--- src/rtl/shifter_pipe.sv ---
// Pipelined barrel shifter (LSL/LSR/ASR/ROR) with valid/ready flow control and STAGES register slices.
// Optional registered carry_out port is enabled by defining SHIFTER_CARRY_OUT_EN.
module shifter_pipe #(
    parameter int WIDTH = 16,
    parameter int STAGES = 2,
    localparam int SHAMT_W = $clog2(WIDTH)
) (
    input  logic               Clock,
    input  logic               Reset,
    input  logic               in_valid,
    output logic               in_ready,
    input  logic [WIDTH-1:0]   data_in,
    input  logic [SHAMT_W-1:0] shift_amt,
    input  logic [1:0]         op,
    output logic               out_valid,
    input  logic               out_ready,
    output logic [WIDTH-1:0]   data_out
`ifdef SHIFTER_CARRY_OUT_EN
    ,
    output logic               carry_out
`endif
);
    localparam int BASE = SHAMT_W / STAGES;
    localparam int REM  = SHAMT_W % STAGES;

    logic advance;
    genvar gi, gj;

    generate
        for (gi = 0; gi < STAGES; gi++) begin : g_slice
            // Leftover mux levels go to the earliest slices.
            localparam int NLEV = BASE + ((gi < REM) ? 1 : 0);
            localparam int LO   = gi * BASE + ((gi < REM) ? gi : REM);
            localparam int IN_W = SHAMT_W - LO;

            logic             src_valid;
            logic [WIDTH-1:0] src_data;
            logic [IN_W-1:0]  src_amt;
            logic [1:0]       src_op;
            logic             valid_reg;
            logic [WIDTH-1:0] data_reg;
`ifdef SHIFTER_CARRY_OUT_EN
            logic             src_carry;
            logic             carry_reg;
`endif

            if (gi == 0) begin : g_src_in
                assign src_valid = in_valid;
                assign src_data  = data_in;
                assign src_amt   = shift_amt;
                assign src_op    = op;
`ifdef SHIFTER_CARRY_OUT_EN
                assign src_carry = 1'b0;
`endif
            end else begin : g_src_prev
                assign src_valid = g_slice[gi-1].valid_reg;
                assign src_data  = g_slice[gi-1].data_reg;
                assign src_amt   = g_slice[gi-1].g_fwd.amt_reg;
                assign src_op    = g_slice[gi-1].g_fwd.op_reg;
`ifdef SHIFTER_CARRY_OUT_EN
                assign src_carry = g_slice[gi-1].carry_reg;
`endif
            end

            for (gj = 0; gj < NLEV; gj++) begin : g_level
                localparam int SH = 1 << (LO + gj);

                logic [WIDTH-1:0] lvl_in;
                logic [WIDTH-1:0] shifted;
                logic [WIDTH-1:0] lvl_out;

                if (gj == 0) begin : g_first
                    assign lvl_in = src_data;
                end else begin : g_next
                    assign lvl_in = g_level[gj-1].lvl_out;
                end

                always_comb begin
                    shifted = lvl_in;
                    case (src_op)
                        2'b00:   shifted = lvl_in << SH;
                        2'b01:   shifted = lvl_in >> SH;
                        2'b10:   shifted = $unsigned($signed(lvl_in) >>> SH);
                        default: shifted = (lvl_in >> SH) | (lvl_in << (WIDTH - SH));
                    endcase
                end

                assign lvl_out = src_amt[gj] ? shifted : lvl_in;

`ifdef SHIFTER_CARRY_OUT_EN
                // The last active level's outgoing bit is the overall last bit shifted out.
                logic lvl_cin;
                logic out_bit;
                logic lvl_cout;

                if (gj == 0) begin : g_cfirst
                    assign lvl_cin = src_carry;
                end else begin : g_cnext
                    assign lvl_cin = g_level[gj-1].lvl_cout;
                end

                assign out_bit  = (src_op == 2'b00) ? lvl_in[WIDTH-SH] : lvl_in[SH-1];
                assign lvl_cout = src_amt[gj] ? out_bit : lvl_cin;
`endif
            end

            always_ff @(posedge Clock) begin
                if (Reset) begin
                    valid_reg <= 1'b0;
                    data_reg  <= '0;
`ifdef SHIFTER_CARRY_OUT_EN
                    carry_reg <= 1'b0;
`endif
                end else if (advance) begin
                    valid_reg <= src_valid;
                    if (src_valid) begin
                        data_reg  <= g_level[NLEV-1].lvl_out;
`ifdef SHIFTER_CARRY_OUT_EN
                        carry_reg <= g_level[NLEV-1].lvl_cout;
`endif
                    end
                end
            end

            // Only the shift-amount bits still needed downstream travel on.
            if (gi < STAGES - 1) begin : g_fwd
                logic [IN_W-NLEV-1:0] amt_reg;
                logic [1:0]           op_reg;

                always_ff @(posedge Clock) begin
                    if (Reset) begin
                        amt_reg <= '0;
                        op_reg  <= '0;
                    end else if (advance && src_valid) begin
                        amt_reg <= src_amt[IN_W-1:NLEV];
                        op_reg  <= src_op;
                    end
                end
            end
        end
    endgenerate

    assign out_valid = g_slice[STAGES-1].valid_reg;
    assign data_out  = g_slice[STAGES-1].data_reg;
    assign advance   = out_ready | ~out_valid;
    assign in_ready  = advance;
`ifdef SHIFTER_CARRY_OUT_EN
    assign carry_out = g_slice[STAGES-1].carry_reg;
`endif

endmodule
--- config.mk ---
export PLATFORM = ihp-sg13g2
export DESIGN_NAME = shifter_pipe
export DESIGN_NICKNAME = d
export VERILOG_FILES = /design/src/rtl/shifter_pipe.sv
export SDC_FILE = /design/constraint.sdc
export NUM_CORES = 1
export LEC_CHECK = 0
export BUFFER_PORTS_ARGS = -buffer_cell sg13g2_buf_2
export CORE_UTILIZATION = 35
export CTS_BUF_LIST = sg13g2_buf_4 sg13g2_buf_8
export CTS_CLUSTER_DIAMETER = 30
export DETAILED_ROUTE_END_ITERATION = 7
export PLACE_DENSITY_LB_ADDON = 0.25
export SLEW_MARGIN = 20
export SYNTH_ARGS = -nofsm -noshare
export SYNTH_HDL_FRONTEND = slang
export SYNTH_SLANG_ARGS = --single-unit
--- constraint.sdc ---
create_clock -name Clock -period 1.2 [get_ports Clock]
set_clock_uncertainty 0.05 [all_clocks]
set_input_delay 0.06 -clock Clock [delete_from_list [all_inputs] [get_ports Clock]]
set_output_delay 0.06 -clock Clock [all_outputs]
set_load 0.005 [all_outputs]
==> flow_summary.yaml, run 1 <==
floorplanning:
  die_area_mm2: 0.02878
  io_pins: 44
  start_util: 0.3581
  taps: 0
  core-area_mm2: 0.01772
  die_x_um: 169.6
  dieHeight_um: 169.6
  fp-row-count: 35
critical_path:
  required_ps: 1260
  critPathLaunchType: "flop"
  ff2ff_setup_slack_ps: 80
  cpPeakStageDelay_ps: 220
  crit_chain: "buf_8 -> buf_1 -> mux2_1 -> a22oi_1 -> nand3_1 -> o21ai_1 -> nor3_1"
  crit_type: "reg -> reg"
  arrival_ps: 1180
  cp_max_fo: 8
  cp-end-kind: "flop"
  crit_slowest_cell: "dfrbpq_2"
  r2r.worst_path.cells: 7
clock_tree:
  clock_latency_ps: 230
  max-clock-path-buffers: 2
  root_buffer: "buf_4"
  cts_sinks: 38
  clkTransAtPathRegs_ps: 40
  htree_num_levels: 3
  cts_buffers: 9
  post-cts-setup-buffers: 0
  cts_tree: "done"
timing:
  setup_violations: 0
  finalCritPeriodShare: 0.9302
  maxSlewViolCount: 0
  hold_ws_ps: 108.5
  fmax_mhz: 895.9
  fin_ws_ps: 83.79
  hold_violations: 0
  tightestPinTransition_ps: 205.1
  drv_fanout: 0
  max_slew_margin: 0.9182
  period_needed_ps: 1116
  grt_setup_unrepaired: "true"
drt:
  routed_wl_mm: 13.03
  drtIter0Drc: 253
  drc: 0
  routedWlPerCell_um: 24.27
  vias: 3322
  vias_per_cell: 6.186
  detail-route-antenna-nets: 0
  drt_pass1_iterations: 4
run:
  drv_cap: 0
power:
  power_per_cell_area_mw_per_mm2: 451.4
  leakage_nw: 701.0
  ir_drop_mv: 3.394
place:
  dp_hpwl_mm: 10.64
  place_congestion: 0.5184
  dp_cells: 523
  port_buffers: 43
  post-place-ws_ps: 26.62
cells_and_area:
  fin_util: 0.3891
  drive_gt1_frac: 0.1750
  syn_to_final_growth_pct: 8.665
  antenna_cells: 0
  nNetsFinal: 563
  fin_cells: 537
synth:
  syn_area_mm2: 0.006345
  yosysWarnings: 1
  ys.flop_type: "dfrbpq_1"
  synth_seq_area_share: 0.2934
  synth_cell_types: 35
  ys_ff_latch: 38
  netlist_instances: 433
  syn-mean-instance-area_um2: 14.65
worst_hold_path:
  whs_path_depth: 4
  hold_path_class: "in -> reg"
grt:
  grt_max_degree: 9
  antenna_found_initial: 0
  grt_first_pass_wirelength_mm: 21.42
  grt_pass1_vias: 3450
  track_usage: 0.06424
  grt.overflow.total: 0
run_status:
  status: "complete, no violations"
## power breakdown
| part | switching [mW] | internal (mW) | total (mW) |
|---|---|---|---|
| clock network | 0.294 | 0.280 | 0.575 |
| logic | 0.340 | 0.309 | 0.649 |
| registers | 0.0634 | 1.83 | 1.89 |
| total | 0.698 | 2.41 | 3.11 |
## cell usage in the layout (no fill, tap or decap), types with 2 or more instances in the layout
cell,count
mux2_2,10
nor2_2,2
a221oi_1,23
nand2b_1,4
or2_1,7
nor3_2,2
nand2_1,54
nor2b_1,6
mux2_1,19
dfrbpq_2,3
nand2_2,3
and2_2,2
and3_1,7
dfrbpq_1,35
and2_1,13
nor3_1,21
tiehi,38
a22oi_1,8
mux4_1,9
dlygate4sd3_1,3
nand3_1,22
buf_4,10
buf_2,56
nor2_1,38
o21ai_1,16
nor4_1,8
a21o_1,8
buf_1,48
inv_2,2
inv_1,19
a21oi_1,35
## repair_timing
action,4_1_cts,5_1_grt
resized for setup,0,7
hold endpoints to repair,5,0
hold buffers,3,0
endpoints found under the setup margin,0,17
## worst paths after layout
check	to	from
max	data_out[10]	g_slice[0].g_fwd.amt_reg[0]
min	g_slice[0].data_reg[13]	in_valid
max reg2reg	data_out[10]	g_slice[0].g_fwd.amt_reg[0]
min reg2reg	data_out[6]	data_out[6]
## per-stage QoR
stage	total power, mW	setup TNS (ps)	cell area (µm²)
global placement	2.543	0	6692
floorplan	2.410	0	6613
CTS	3.131	0	6882
global route	3.274	-1.736	6895
finish	3.112	0	6895
detailed placement	2.547	0	6692
## cell families after synthesis
kind of cell / after synthesis / synth area share
AND/OR/NAND/NOR: 194 / 0.2654
AO/OA/AOI/OAI: 90 / 0.1552
other: 1 / 0.001144
multiplexers: 38 / 0.1398
buffers and inverters: 72 / 0.1450
flip-flops: 38 / 0.2934
## worst max-delay path, delay by kind of cell (launching register included)
kind                   cells  cell delay [ps]
multiplexers               1              190
AO/OA/AOI/OAI              2              150
AND/OR/NAND/NOR            2              180
buffers and inverters      2              210
flip-flops                 1              220
## cell usage after synthesis, types with 3 or more instances
cell	instances	area share
nand2_1	54	0.062
dfrbpq_1	38	0.29
nor2_1	38	0.043
a21oi_1	35	0.050
a221oi_1	23	0.053
nand3_1	22	0.031
nor3_1	21	0.030
mux2_1	19	0.054
inv_1	17	0.015
o21ai_1	16	0.023
and2_1	15	0.021
buf_1	15	0.017
buf_2	13	0.019
buf_8	11	0.041
buf_4	10	0.023
mux2_2	10	0.031
mux4_1	9	0.054
a21o_1	8	0.016
a22oi_1	8	0.014
nor4_1	8	0.014
and3_1	7	0.014
or2_1	7	0.010
nor2b_1	6	0.0086
buf_16	4	0.029
nand2b_1	4	0.0057
nand2_2	3	0.0051
## metal layers
layer	routed length, µm	GRT usage	vias up
Metal1	-	-	1729
Metal2	6489	0.1618	1505
Metal5	0	0	-
Metal3	5923	0.1004	88
Metal4	618	0.001587	0
## area by class of cell
cell class | instances | area, µm²
fillers | 1158 | 10820
multi-input cells | 322 | 3560
clock buffers | 9 | 130.6
clock inverters | 2 | 10.89
inverters | 19 | 107.1
tie cells | 38 | 275.8
flip-flops and latches | 38 | 1867
repair buffers | 109 | 943.5
No activity file was read; power rests on OpenSTA's default activity.
==> run 2: changes to the inputs <==
==> constraint.sdc (replaced) <==
create_clock -name Clock -period 1.2 [get_ports Clock]
set_clock_uncertainty 0.05 [all_clocks]
set_input_delay 0.24 -clock Clock [delete_from_list [all_inputs] [get_ports Clock]]
set_output_delay 0.24 -clock Clock [all_outputs]
set_load 0.005 [all_outputs]
==> run 2 against run 1 <==
  * Utilization grew 1.7 points
  * Register-to-register slack hardly changed
  * Non-clock buffer count up 16
  * Worst hold slack better by 19 ps
  * Critical endpoint is now data_out[8]
  * Sequential cell count did not move
  * Die area is the same
  * Largest power group unchanged
  * Routed wire length increased by 4.3%
  * Cell area is 4.4% higher
  * Count of clock-buffer cells in the layout stayed put
  * First-iteration DRC count stayed put
  * Highest routed layer unchanged
  * Global-route usage increased by 0.21 points
==> flow_summary.yaml, run 2 (synthesis results as in run 1) <==
critical_path:
  cp_max_fo: 8
  crit_type: "reg -> reg"
  cp-end-kind: "flop"
  arrival_ps: 1160
  required_ps: 1240
  critPathLaunchType: "flop"
timing:
  maxSlewViolCount: 0
  fmax_mhz: 895.0
  hold_violations: 0
  setup_violations: 0
  finalCritPeriodShare: 0.9311
  drv_fanout: 0
  fin_ws_ps: 82.67
  tightestPinTransition_ps: 213.9
  max_slew_margin: 0.9147
  fin_tns_setup_ps: 0
  grt_setup_unrepaired: "false"
  period_needed_ps: 1117
drt:
  drt_pass1_iterations: 4
  detail-route-antenna-nets: 0
  wl_metal3_mm: 6.070
  wl_metal2_mm: 6.827
  vias: 3402
  top_layer: "Metal4"
  drtIter0Drc: 253
  drc: 0
  routed_wl_mm: 13.59
  vias_per_cell: 6.152
  metal4_length_um: 688
  routedWlPerCell_um: 24.57
power:
  seqPwrFrac: 0.596
  switching_share: 0.2256
  power_frac_clock: 0.183
  ir_drop_mv: 5.020
  leakage_nw: 678.1
  p_comb_frac: 0.221
  power_per_cell_area_mw_per_mm2: 440.2
  p_switching_uw: 714.8
  p_int_mw: 2.454
floorplanning:
  die_x_um: 169.6
  die_area_mm2: 0.02878
  taps: 0
  start_util: 0.3581
  fp-row-count: 35
  core-area_mm2: 0.01772
  io_pins: 44
  dieHeight_um: 169.6
grt:
  antenna_found_initial: 0
  grt_pass1_vias: 3415
  grt_first_pass_wirelength_mm: 21.88
  track_usage: 0.06639
  grt.overflow.total: 0
  grt_max_degree: 9
clock_tree:
  clock_latency_ps: 230
  cts_sinks: 38
  ctsHoldBuffers: 0
  cts_buffers: 9
  root_buffer: "buf_4"
  clkTransAtPathRegs_ps: 40
  max-clock-path-buffers: 2
  htree_num_levels: 3
  cts_tree: "done"
cells_and_area:
  drive_gt1_frac: 0.2007
  nNetsFinal: 579
  final_cell_mix: "59 x buf_2, 54 x nand2_1, 50 x buf_1"
  layout_commonest_cell: "buf_2"
  syn_to_final_growth_pct: 13.47
  antenna_cells: 0
  fin_util: 0.4063
worst_hold_path:
  hold_path_class: "in -> reg"
place:
  place_congestion: 0.5080
  dp_hpwl_mm: 10.97
  post-place-ws_ps: -71.61
  port_buffers: 43
run:
  drv_cap: 0
run_status:
  status: "complete, no violations"
-- run 2: changes by cell type in the layout (fill, tap and decap cells not counted), moves of 2 or more --
cell / delta
buf_8: +11
buf_1: +2
buf_2: +3
dlygate4sd3_1: -3
buf_4: +3
-- run 2: final timing paths --
kind                                   start                     endpoint  slack, ps  depth (start not counted)
setup / recovery  g_slice[0].g_fwd.op_reg[0]                  data_out[8]         80                          6
hold / removal                  shift_amt[2]  g_slice[0].g_fwd.amt_reg[0]        130                          3
setup reg to reg  g_slice[0].g_fwd.op_reg[0]                  data_out[8]         80                          6
hold reg to reg                  data_out[0]                  data_out[0]        260                          2
-- run 2: layer usage --
metal	track usage	vias up
Metal1	-	1757
Metal2	0.1682	1540
Metal3	0.1035	105
Metal4	0.0009519	0
Metal5	0	-
-- run 2: area by class of cell --
| cell class | instances | area [µm²] |
|---|---|---|
| clock inverters | 2 | 10.89 |
| inverters | 19 | 107.1 |
| repair buffers | 125 | 1239 |
| tie cells | 38 | 275.8 |
| multi-input cells | 322 | 3569 |
| fillers | 1179 | 10520 |
| flip-flops and latches | 38 | 1867 |
| clock buffers | 9 | 130.6 |
-- run 2: power by group through the flow --
stage / clock network, mW / logic (mW) / registers, mW
floorplan: 0 / 0.536 / 1.87
global placement: 0 / 0.687 / 1.91
detailed placement: 0 / 0.693 / 1.91
CTS: 0.595 / 0.696 / 1.89
global route: 0.657 / 0.778 / 1.90
finish: 0.579 / 0.702 / 1.89
-- run 2: worst max-delay path: stages (launching register included) --
cell,delay [ps]
dfrbpq_2,230
buf_1,110
nand3b_1,130
and2_2,150
buf_1,80
a21o_1,110
a221oi_1,140
-- run 2: timing repair --
item | CTS | global route
setup buffers | 0 | 4
pin swaps | 0 | 2
endpoints found under the setup margin | 1 | 11
gates resized for setup | 1 | 5
-- run 2: stage by stage --
step / cells / hold WS [ps] / power, mW / area (µm²)
floorplan: 470 / 233.5 / 2.410 / 6613
global placement: 538 / 246.8 / 2.594 / 7005
detailed placement: 538 / 249.6 / 2.602 / 7005
CTS: 549 / 118.0 / 3.180 / 7149
global route: 553 / 112.8 / 3.335 / 7200
finish: 553 / 127.6 / 3.169 / 7200
